==> src/rtl/bus_arbiter_pkg.sv <==
// Shared encodings, bus payload type and round-robin helper for the external bus arbiter.
package bus_arbiter_pkg;

  localparam int unsigned ADR_W  = 64;
  localparam int unsigned DAT_W  = 16;
  localparam int unsigned SIZE_W = 2;

  localparam logic [SIZE_W-1:0] SZ_NONE = 2'b00;
  localparam logic [SIZE_W-1:0] SZ_BYTE = 2'b01;
  localparam logic [SIZE_W-1:0] SZ_HALF = 2'b10;
  localparam logic [SIZE_W-1:0] SZ_ILL  = 2'b11;

  localparam logic [1:0] OWN_NONE = 2'b00;
  localparam logic [1:0] OWN_F    = 2'b01;
  localparam logic [1:0] OWN_L    = 2'b10;

  // FSM states share the owner encoding so the grant is the state itself
  localparam logic [1:0] ST_IDLE  = OWN_NONE;
  localparam logic [1:0] ST_OWN_F = OWN_F;
  localparam logic [1:0] ST_OWN_L = OWN_L;

  typedef struct packed {
    logic [ADR_W-1:0]  adr;
    logic [SIZE_W-1:0] size;
    logic              we;
    logic [DAT_W-1:0]  dat;
  } bus_req_t;

  // On a tie the requester that did not own the bus last wins
  function automatic logic [1:0] arbitrate(input logic f_req, input logic l_req,
                                           input logic last_l);
    if (f_req && l_req) return last_l ? OWN_F : OWN_L;
    if (l_req) return OWN_L;
    if (f_req) return OWN_F;
    return OWN_NONE;
  endfunction

endpackage

==> src/rtl/bus_arbiter_watchdog.sv <==
// Counts consecutive non-acked owned cycles and pulses err when the limit is reached.
module bus_watchdog #(
  parameter int unsigned TO_W     = 8,
  parameter int unsigned TO_LIMIT = 255
) (
  input  logic clk_i,
  input  logic reset_i,
  input  logic active,
  input  logic ack,
  input  logic clear,
  output logic err
);

  localparam logic [TO_W-1:0] LIMIT = TO_W'(TO_LIMIT);

  logic [TO_W-1:0] wd;
  logic            hit;

  // A limit of zero disables the watchdog entirely
  assign hit = (TO_LIMIT != 0) && active && (wd == LIMIT);
  assign err = hit && !ack;

  // Clearing on hit keeps the counter from ever running past the limit
  always_ff @(posedge clk_i) begin
    if (reset_i) begin
      wd <= '0;
    end else if (!active || clear || ack || hit || (TO_LIMIT == 0)) begin
      wd <= '0;
    end else begin
      wd <= wd + TO_W'(1);
    end
  end

endmodule

==> src/rtl/bus_arbiter.sv <==
// Two-requester external bus arbiter: round-robin on ties, atomic hold while size
// is nonzero, zero-turnaround handoff and a per-owner timeout watchdog.
module bus_arbiter
  import bus_arbiter_pkg::*;
#(
  parameter int unsigned TO_W     = 8,
  parameter int unsigned TO_LIMIT = 255
) (
  input  logic               clk_i,
  input  logic               reset_i,
  input  logic [ADR_W-1:0]   f_adr_i,
  input  logic [SIZE_W-1:0]  f_size_i,
  output logic               f_ack_o,
  output logic               f_err_o,
  input  logic [ADR_W-1:0]   l_adr_i,
  input  logic [SIZE_W-1:0]  l_size_i,
  input  logic               l_we_i,
  input  logic [DAT_W-1:0]   l_dat_i,
  output logic               l_ack_o,
  output logic               l_err_o,
  output logic [ADR_W-1:0]   adr_o,
  output logic [SIZE_W-1:0]  size_o,
  output logic               we_o,
  output logic [DAT_W-1:0]   dat_o,
  input  logic               ack_i,
  output logic [1:0]         gnt_o
);

  logic [1:0] state, state_nxt;
  logic       last_l, last_l_nxt;
  logic       f_req, l_req;
  logic       releasing;
  logic       owned;
  logic       illegal;
  logic       wd_err;
  bus_req_t   sel;

  assign f_req = (f_size_i != SZ_NONE);
  assign l_req = (l_size_i != SZ_NONE);
  assign owned = (state != ST_IDLE);

  always_ff @(posedge clk_i) begin
    if (reset_i) begin
      state  <= ST_IDLE;
      last_l <= 1'b0;
    end else begin
      state  <= state_nxt;
      last_l <= last_l_nxt;
    end
  end

  // Arbitrate from IDLE or at release; otherwise the owner keeps the bus
  always_comb begin
    state_nxt  = state;
    last_l_nxt = last_l;
    releasing  = 1'b0;
    case (state)
      ST_IDLE: state_nxt = arbitrate(f_req, l_req, last_l);
      ST_OWN_F: begin
        if (!f_req) begin
          releasing  = 1'b1;
          last_l_nxt = 1'b0;
          state_nxt  = arbitrate(1'b0, l_req, 1'b0);
        end
      end
      ST_OWN_L: begin
        if (!l_req) begin
          releasing  = 1'b1;
          last_l_nxt = 1'b1;
          state_nxt  = arbitrate(f_req, 1'b0, 1'b1);
        end
      end
      default: state_nxt = ST_IDLE;
    endcase
  end

  bus_watchdog #(
    .TO_W     (TO_W),
    .TO_LIMIT (TO_LIMIT)
  ) u_watchdog (
    .clk_i   (clk_i),
    .reset_i (reset_i),
    .active  (owned),
    .ack     (ack_i),
    .clear   (releasing),
    .err     (wd_err)
  );

  // Route the owner's cycle out and the external ack back; reset forces all quiet
  always_comb begin
    sel     = '0;
    adr_o   = '0;
    size_o  = SZ_NONE;
    we_o    = 1'b0;
    dat_o   = '0;
    f_ack_o = 1'b0;
    l_ack_o = 1'b0;
    f_err_o = 1'b0;
    l_err_o = 1'b0;
    gnt_o   = OWN_NONE;
    case (state)
      ST_OWN_F: sel = '{adr: f_adr_i, size: f_size_i, we: 1'b0, dat: DAT_W'(0)};
      ST_OWN_L: sel = '{adr: l_adr_i, size: l_size_i, we: l_we_i, dat: l_dat_i};
      default:  sel = '0;
    endcase
    illegal = (sel.size == SZ_ILL);
    if (!reset_i) begin
      adr_o   = sel.adr;
      size_o  = illegal ? SZ_NONE : sel.size;
      we_o    = sel.we;
      dat_o   = sel.dat;
      f_ack_o = (state == ST_OWN_F) && ack_i && !illegal;
      l_ack_o = (state == ST_OWN_L) && ack_i && !illegal;
      f_err_o = (state == ST_OWN_F) && wd_err;
      l_err_o = (state == ST_OWN_L) && wd_err;
      gnt_o   = state;
    end
  end

endmodule

==> config.mk <==
export PLATFORM = ihp-sg13g2
export DESIGN_NAME = bus_arbiter
export DESIGN_NICKNAME = d
export VERILOG_FILES = /design/src/rtl/bus_arbiter_pkg.sv /design/src/rtl/bus_arbiter_watchdog.sv /design/src/rtl/bus_arbiter.sv
export SDC_FILE = /design/constraint.sdc
export NUM_CORES = 1
export LEC_CHECK = 0
export ABC_AREA = 1
export BUFFER_PORTS_ARGS = -buffer_cell sg13g2_buf_1
export CAP_MARGIN = 10
export CORE_MARGIN = 24
export CORE_UTILIZATION = 37
export DETAILED_ROUTE_END_ITERATION = 10
export GPL_TIMING_DRIVEN = 0
export PLACE_DENSITY = 0.92
export SYNTH_ARGS = -nofsm -noshare
export SYNTH_HDL_FRONTEND = slang
export SYNTH_SLANG_ARGS = --single-unit
==> constraint.sdc <==
create_clock -name clk_i -period 1.51 [get_ports clk_i]
set_input_delay 0.2265 -clock clk_i [delete_from_list [all_inputs] [get_ports clk_i]]
set_output_delay 0.2265 -clock clk_i [all_outputs]
set_load 0.02 [all_outputs]
==> results of run 1 <==
flip-flops by register name, indices dropped and copies added (netlist names):
name	count
u_watchdog.wd	8
state	2
last_l	1
per-stage QoR:
step	setup WS (ps)	instance area, um2	utilization, %	setup TNS, ps
floorplan	323.0	2910	-	0
global placement	140.7	4652	64.04	0
detailed placement	-159.6	4768	65.63	-5165
CTS	0.09948	4968	68.38	0
global route	-27.22	5193	71.48	-384.2
finish	74.68	5193	71.48	0
placed cells by master (no fill, tap or decap), types with 3 or more instances in the layout:
master and instances:
buf_1 220, xnor2_1 3, nor3_1 4, nand3_1 5, buf_4 8, o21ai_1 71
nor2_1 15, nor2_2 3, a21oi_1 6, dfrbpq_1 9, buf_2 47, nand2_1 67
inv_1 77, tiehi 11, nor2b_1 17, buf_8 10, inv_2 3, nand2_2 3
how the worst min path moves through the flow:
stage	endpoint	slack, ps	start
floorplan	u_watchdog.wd[0]	270	u_watchdog.wd[0]
global placement	u_watchdog.wd[0]	280	u_watchdog.wd[0]
detailed placement	u_watchdog.wd[0]	290	u_watchdog.wd[0]
CTS	u_watchdog.wd[0]	310	u_watchdog.wd[0]
global route	u_watchdog.wd[0]	320	u_watchdog.wd[0]
finish	u_watchdog.wd[0]	310	u_watchdog.wd[0]
synth_stat cells:
master / n
inv_1: 79
o21ai_1: 71
nand2_1: 69
nor2_1: 18
nor2b_1: 17
buf_2: 13
dfrbpq_1: 11
a21oi_1: 6
nand3_1: 5
nor3_1: 5
xnor2_1: 3
buf_1: 2
nand2b_1: 2
a21o_1: 1
inv_4: 1
nand2_2: 1
nand2b_2: 1
nor2b_2: 1
nor3_2: 1
tiehi: 1
xor2_1: 1
power groups by stage:
stage / logic, uW / registers, uW / clock network, uW
after floorplan: 766 / 462 / 0
after global placement: 1230 / 466 / 0
after detailed placement: 1310 / 468 / 0
after CTS: 1410 / 470 / 148
after global routing: 1690 / 473 / 157
final: 1560 / 471 / 142
what timing repair did:
| action | in CTS | in global routing |
|---|---|---|
| pin swaps | 2 | 7 |
| resized for setup | 49 | 33 |
| setup endpoints to repair | 72 | 67 |
| setup buffers | 3 | 8 |
kinds of logic (layout without fill, tap and decap cells):
family / count (synthesis) / after routing / share of synthesized area, %
AND/OR/NAND/NOR: 120 / 120 / 33.44
buffers and inverters: 95 / 366 / 20.20
AO/OA/AOI/OAI: 78 / 78 / 25.06
XOR/XNOR: 4 / 4 / 2.046
other: 1 / 11 / 0.2558
flip-flops: 11 / 11 / 18.99
routing by layer:
metal / GRT usage [%] / wire length [um]
Metal3: 17.38 / 7101
Metal4: 0.2545 / 1042
Metal5: 0 / 37
Metal2: 27.91 / 7474
area by class of cell:
| cell class | count | area (um2) |
|---|---|---|
| timing repair buffer | 267 | 2156 |
| fill | 381 | 2072 |
| multi-input combinational | 202 | 1744 |
| sequential | 11 | 542.5 |
| inverter | 80 | 446.3 |
| buffer | 15 | 176.0 |
| tie | 11 | 79.83 |
| clock buffer | 3 | 43.55 |
| clock inverter | 1 | 5.443 |
==> metrics.yaml, run 1 <==
rsz0062_at_grt: "yes"
yosys_register_bits: 11
cts_root_buf: "buf_4"
htreeDepth: 1
synthDistinctLibCells: 21
grt_overflow_total: 0
reg2reg_depth: 7
drv_fanout: 0
drc: 0
ios: 241
diodes: 0
max-slew-margin-rel_pct: 92.61
clk_latency_ps: 170
dr_total_vias: 2914
clock-sinks: 11
finalCritPeriodShare_pct: 95.05
powerDensity_nw_per_um2: 418.7
critPathLaunch: "state[1]"
slew_violations: 0
worst-r2r-setup-slack_ps: 450
numCtsBuffers: 3
worst-endpoint-arrival_ps: 1210
holdBufCountCts: 0
dr.pass1.iters: 7
p_switching_uw: 1048
clockPowerShare_pct: 6.5
synth_area_leaders: "o21ai_1 (23%), dfrbpq_1 (19%), nand2_1 (18%)"
setup_viol: 0
crit_path_top_delay_cell: "dfrbpq_2"
max_stage_delay_ps: 200
hold_viol: 0
peakVddDrop_mv: 6.323
hold_class: "register to register"
swShare_pct: 48.20
worst_pin_slew_ps: 185.3
tap_cells: 0
clkTransAtPathRegs_ps: 50
syn_area_um2: 2838
dp_cells: 575
hold-path-cell-count: 1
leakagePower_uw: 0.1624
cp_common_cell: "buf_8"
crit_end: "adr_o[46]"
outcome: "finished, final reports clean"
drv_cap: 0
synth_warnings: 1
drt_iter0_drc: 188
min_period_ps: 1435
drt-total-wl_um: 15660
max_freq_ghz: 0.6967
crit_chain: "inv_2 > nor2_2 > inv_2 > nor2_2 > buf_8 > buf_8 > buf_2 > buf_8 > nand2_1 > o21ai_1 > buf_1"
r2r-start: "u_watchdog.wd[0]"
area_growth_pct: 82.99
grt_pass1_vias: 2804
drive_above_1_share_pct: 13.73
tritoncts: "done"
grt_start_max_net_pins: 9
design.core.area_um2: 7265
dpl.hpwl_um: 14040
power_uw: 2174
worstSetupPathType: "register to output port"
cp.depth: 11
gp_congestion: 0.6481
avgSynthCellArea_um2: 9.184
die_h_um: 135.6
stdcell_count: 590
worstReg2RegEnd: "u_watchdog.wd[6]"
end_kind: "output port"
vias_per_cell: 4.939
path_buf_inv: 7
wl_per_cell_um: 26.53
timing.hold.ws_ps: 307.1
grt_pass1_wl_um: 21650
pwr-share-seq_pct: 21.7
crit_fanout: 8
final_nets: 743
clock_skew_ps: 2.703
grtUsageTotal_pct: 11.08
clockBufferDepth: 2
yosysTopAreaCell: "o21ai_1"
seq_area_frac_synth_pct: 18.99
cp_top_family: "buffers and inverters"
grt_antenna_before_repair: 0
cp-start-kind: "register"
ant_nets: 0
pwr-share-comb_pct: 71.8
netlist_instances: 309
start_util_pct: 39.06
synth_top_area_share_pct: 22.70
die_area_um2: 18380
port-buffer-count: 240
fp-row-count: 22
required_ps: 1280
die_w_um: 135.6
p_int_uw: 1126
Note: power is estimated with default switching activity, not from simulation.
==> inputs of run 2 (changes only) <==
--- a/config.mk
+++ b/config.mk
@@ -13,6 +13,7 @@
 export DETAILED_ROUTE_END_ITERATION = 10
 export GPL_TIMING_DRIVEN = 0
 export PLACE_DENSITY = 0.92
+export REMOVE_ABC_BUFFERS = 1
 export SYNTH_ARGS = -nofsm -noshare
 export SYNTH_HDL_FRONTEND = slang
 export SYNTH_SLANG_ARGS = --single-unit
==> run 2 against run 1 <==
Net effect:
- clock skew up 0.57 ps
- clock power about the same
- non-clock buffer count up 1
==> metrics.yaml, run 2 (synthesis results as in run 1) <==
outcome: "finished, final reports clean"
design.core.area_um2: 7265
reg2reg_depth: 8
fp-row-count: 22
die_w_um: 135.6
clk_latency_ps: 170
largest_reg_flops: 8
hold-path-cell-count: 1
powerDensity_nw_per_um2: 416.0
leakagePower_uw: 0.1639
grt_start_max_net_pins: 9
crit_fanout: 8
worst_slack_ps: 72.85
htreeDepth: 1
worst-endpoint-arrival_ps: 1210
slew_violations: 0
r2r-start: "state[1]"
timing.hold.ws_ps: 279.2
grt_antenna_before_repair: 0
start_util_pct: 39.06
drt-total-wl_um: 16020
required_ps: 1280
largestRegisters: "u_watchdog.wd (8), state (2), last_l (1)"
tritoncts: "done"
design_area_um2: 5209
clock-sinks: 11
peakVddDrop_mv: 5.082
power_uw: 2167
cp-start-kind: "register"
pre_cts_slack_ps: -272.0
area_growth_pct: 83.57
p_int_uw: 1125
drv_cap: 0
grtUsageTotal_pct: 10.80
pwr-share-comb_pct: 71.6
final_cell_mix: "buf_1 (217), inv_1 (76), o21ai_1 (71)"
holdCritStartpoint: "u_watchdog.wd[0]"
grt_overflow_total: 0
max_freq_ghz: 0.6958
worstReg2RegEnd: "state[0]"
multi_input_area_um2: 1751
p_switching_uw: 1042
final_common_cell: "buf_1"
clkTransAtPathRegs_ps: 50
drive_above_1_share_pct: 14.89
gp_congestion: 0.6583
dpl.hpwl_um: 14170
cts_root_buf: "buf_4"
drc: 0
numCtsBuffers: 3
clock_skew_ps: 3.270
largest-register: "u_watchdog.wd"
ant_nets: 0
worst-r2r-setup-slack_ps: 460
die_h_um: 135.6
wl_per_cell_um: 27.10
port-buffer-count: 240
dr_total_vias: 2987
final_nets: 744
pwr-share-seq_pct: 21.8
grt_pass1_vias: 2693
ios: 241
rsz0062_at_grt: "yes"
worst_pin_slew_ps: 176.2
swShare_pct: 48.10
dr.pass1.iters: 5
holdBufCountCts: 0
min_period_ps: 1437
end_kind: "output port"
finalCritPeriodShare_pct: 95.18
drv_fanout: 0
tns_ps: 0
regArea_um2: 544.3
critPathLaunch: "state[0]"
place_area_um2: 4701
drt_iter0_drc: 466
grt_pass1_wl_um: 21100
vias_per_cell: 5.054
setup_viol: 0
diodes: 0
max-slew-margin-rel_pct: 92.97
hold_end: "u_watchdog.wd[0]"
clockBufferDepth: 2
die_area_um2: 18380
tap_cells: 0
clockPowerShare_pct: 6.6
hold_class: "register to register"
hold_viol: 0
worstSetupPathType: "register to output port"
fillers: 378
[run 2: layout make-up]
class | count | area share (%)
clock inverter | 1 | 0.1045
inverter | 80 | 8.603
multi-input combinational | 202 | 33.61
sequential | 11 | 10.45
tie | 11 | 1.533
timing repair buffer | 283 | 44.86
clock buffer | 3 | 0.8359
[run 2: per-stage QoR]
step / cells / utilization (%)
5_1_grt: 591 / 71.70
4_1_cts: 580 / 68.78
2_1_floorplan: 304 / -
3_5_place_dp: 569 / 64.71
3_3_place_gp: 544 / 62.21
6_report: 591 / 71.70
[run 2: layer usage]
layer   up-vias  GRT usage [%]  wire length (um)
Metal1     1492              -                 -
Metal2     1348          28.12              8341
Metal4        4        0.02545               731
Metal5        -              0                17
Metal3      143          16.41              6925
[run 2: power by group through the flow]
stage	clock network (uW)	logic (uW)	registers, uW
2_1_floorplan	0	746	462
3_3_place_gp	0	1230	468
3_5_place_dp	0	1270	470
4_1_cts	145	1430	469
5_1_grt	157	1680	475
6_report	143	1550	472
[run 2: worst max-delay path: stages, from the launching register on]
cell and delay [ps]:
dfrbpq_2 230, inv_2 50, nor2_2 80, nand2_2 130
buf_8 120, buf_1 140, o21ai_1 150, buf_2 140
[run 2: timing repair]
| item | 4_1_cts | 5_1_grt |
|---|---|---|
| setup buffers | 8 | 11 |
| pin swaps | 5 | 7 |
| setup endpoints to repair | 83 | 76 |
| cloned | 0 | 0 |
| resized for setup | 60 | 40 |
[run 2: worst max path at each step]
stage | end | slack, ps | depth (start not counted)
2_1_floorplan | l_err_o | -1210 | 6
3_3_place_gp | l_err_o | -1900 | 7
3_5_place_dp | adr_o[23] | -270 | 11
4_1_cts | adr_o[5] | 0.7 | 10
5_1_grt | l_ack_o | -40 | 9
6_report | adr_o[9] | 70 | 7
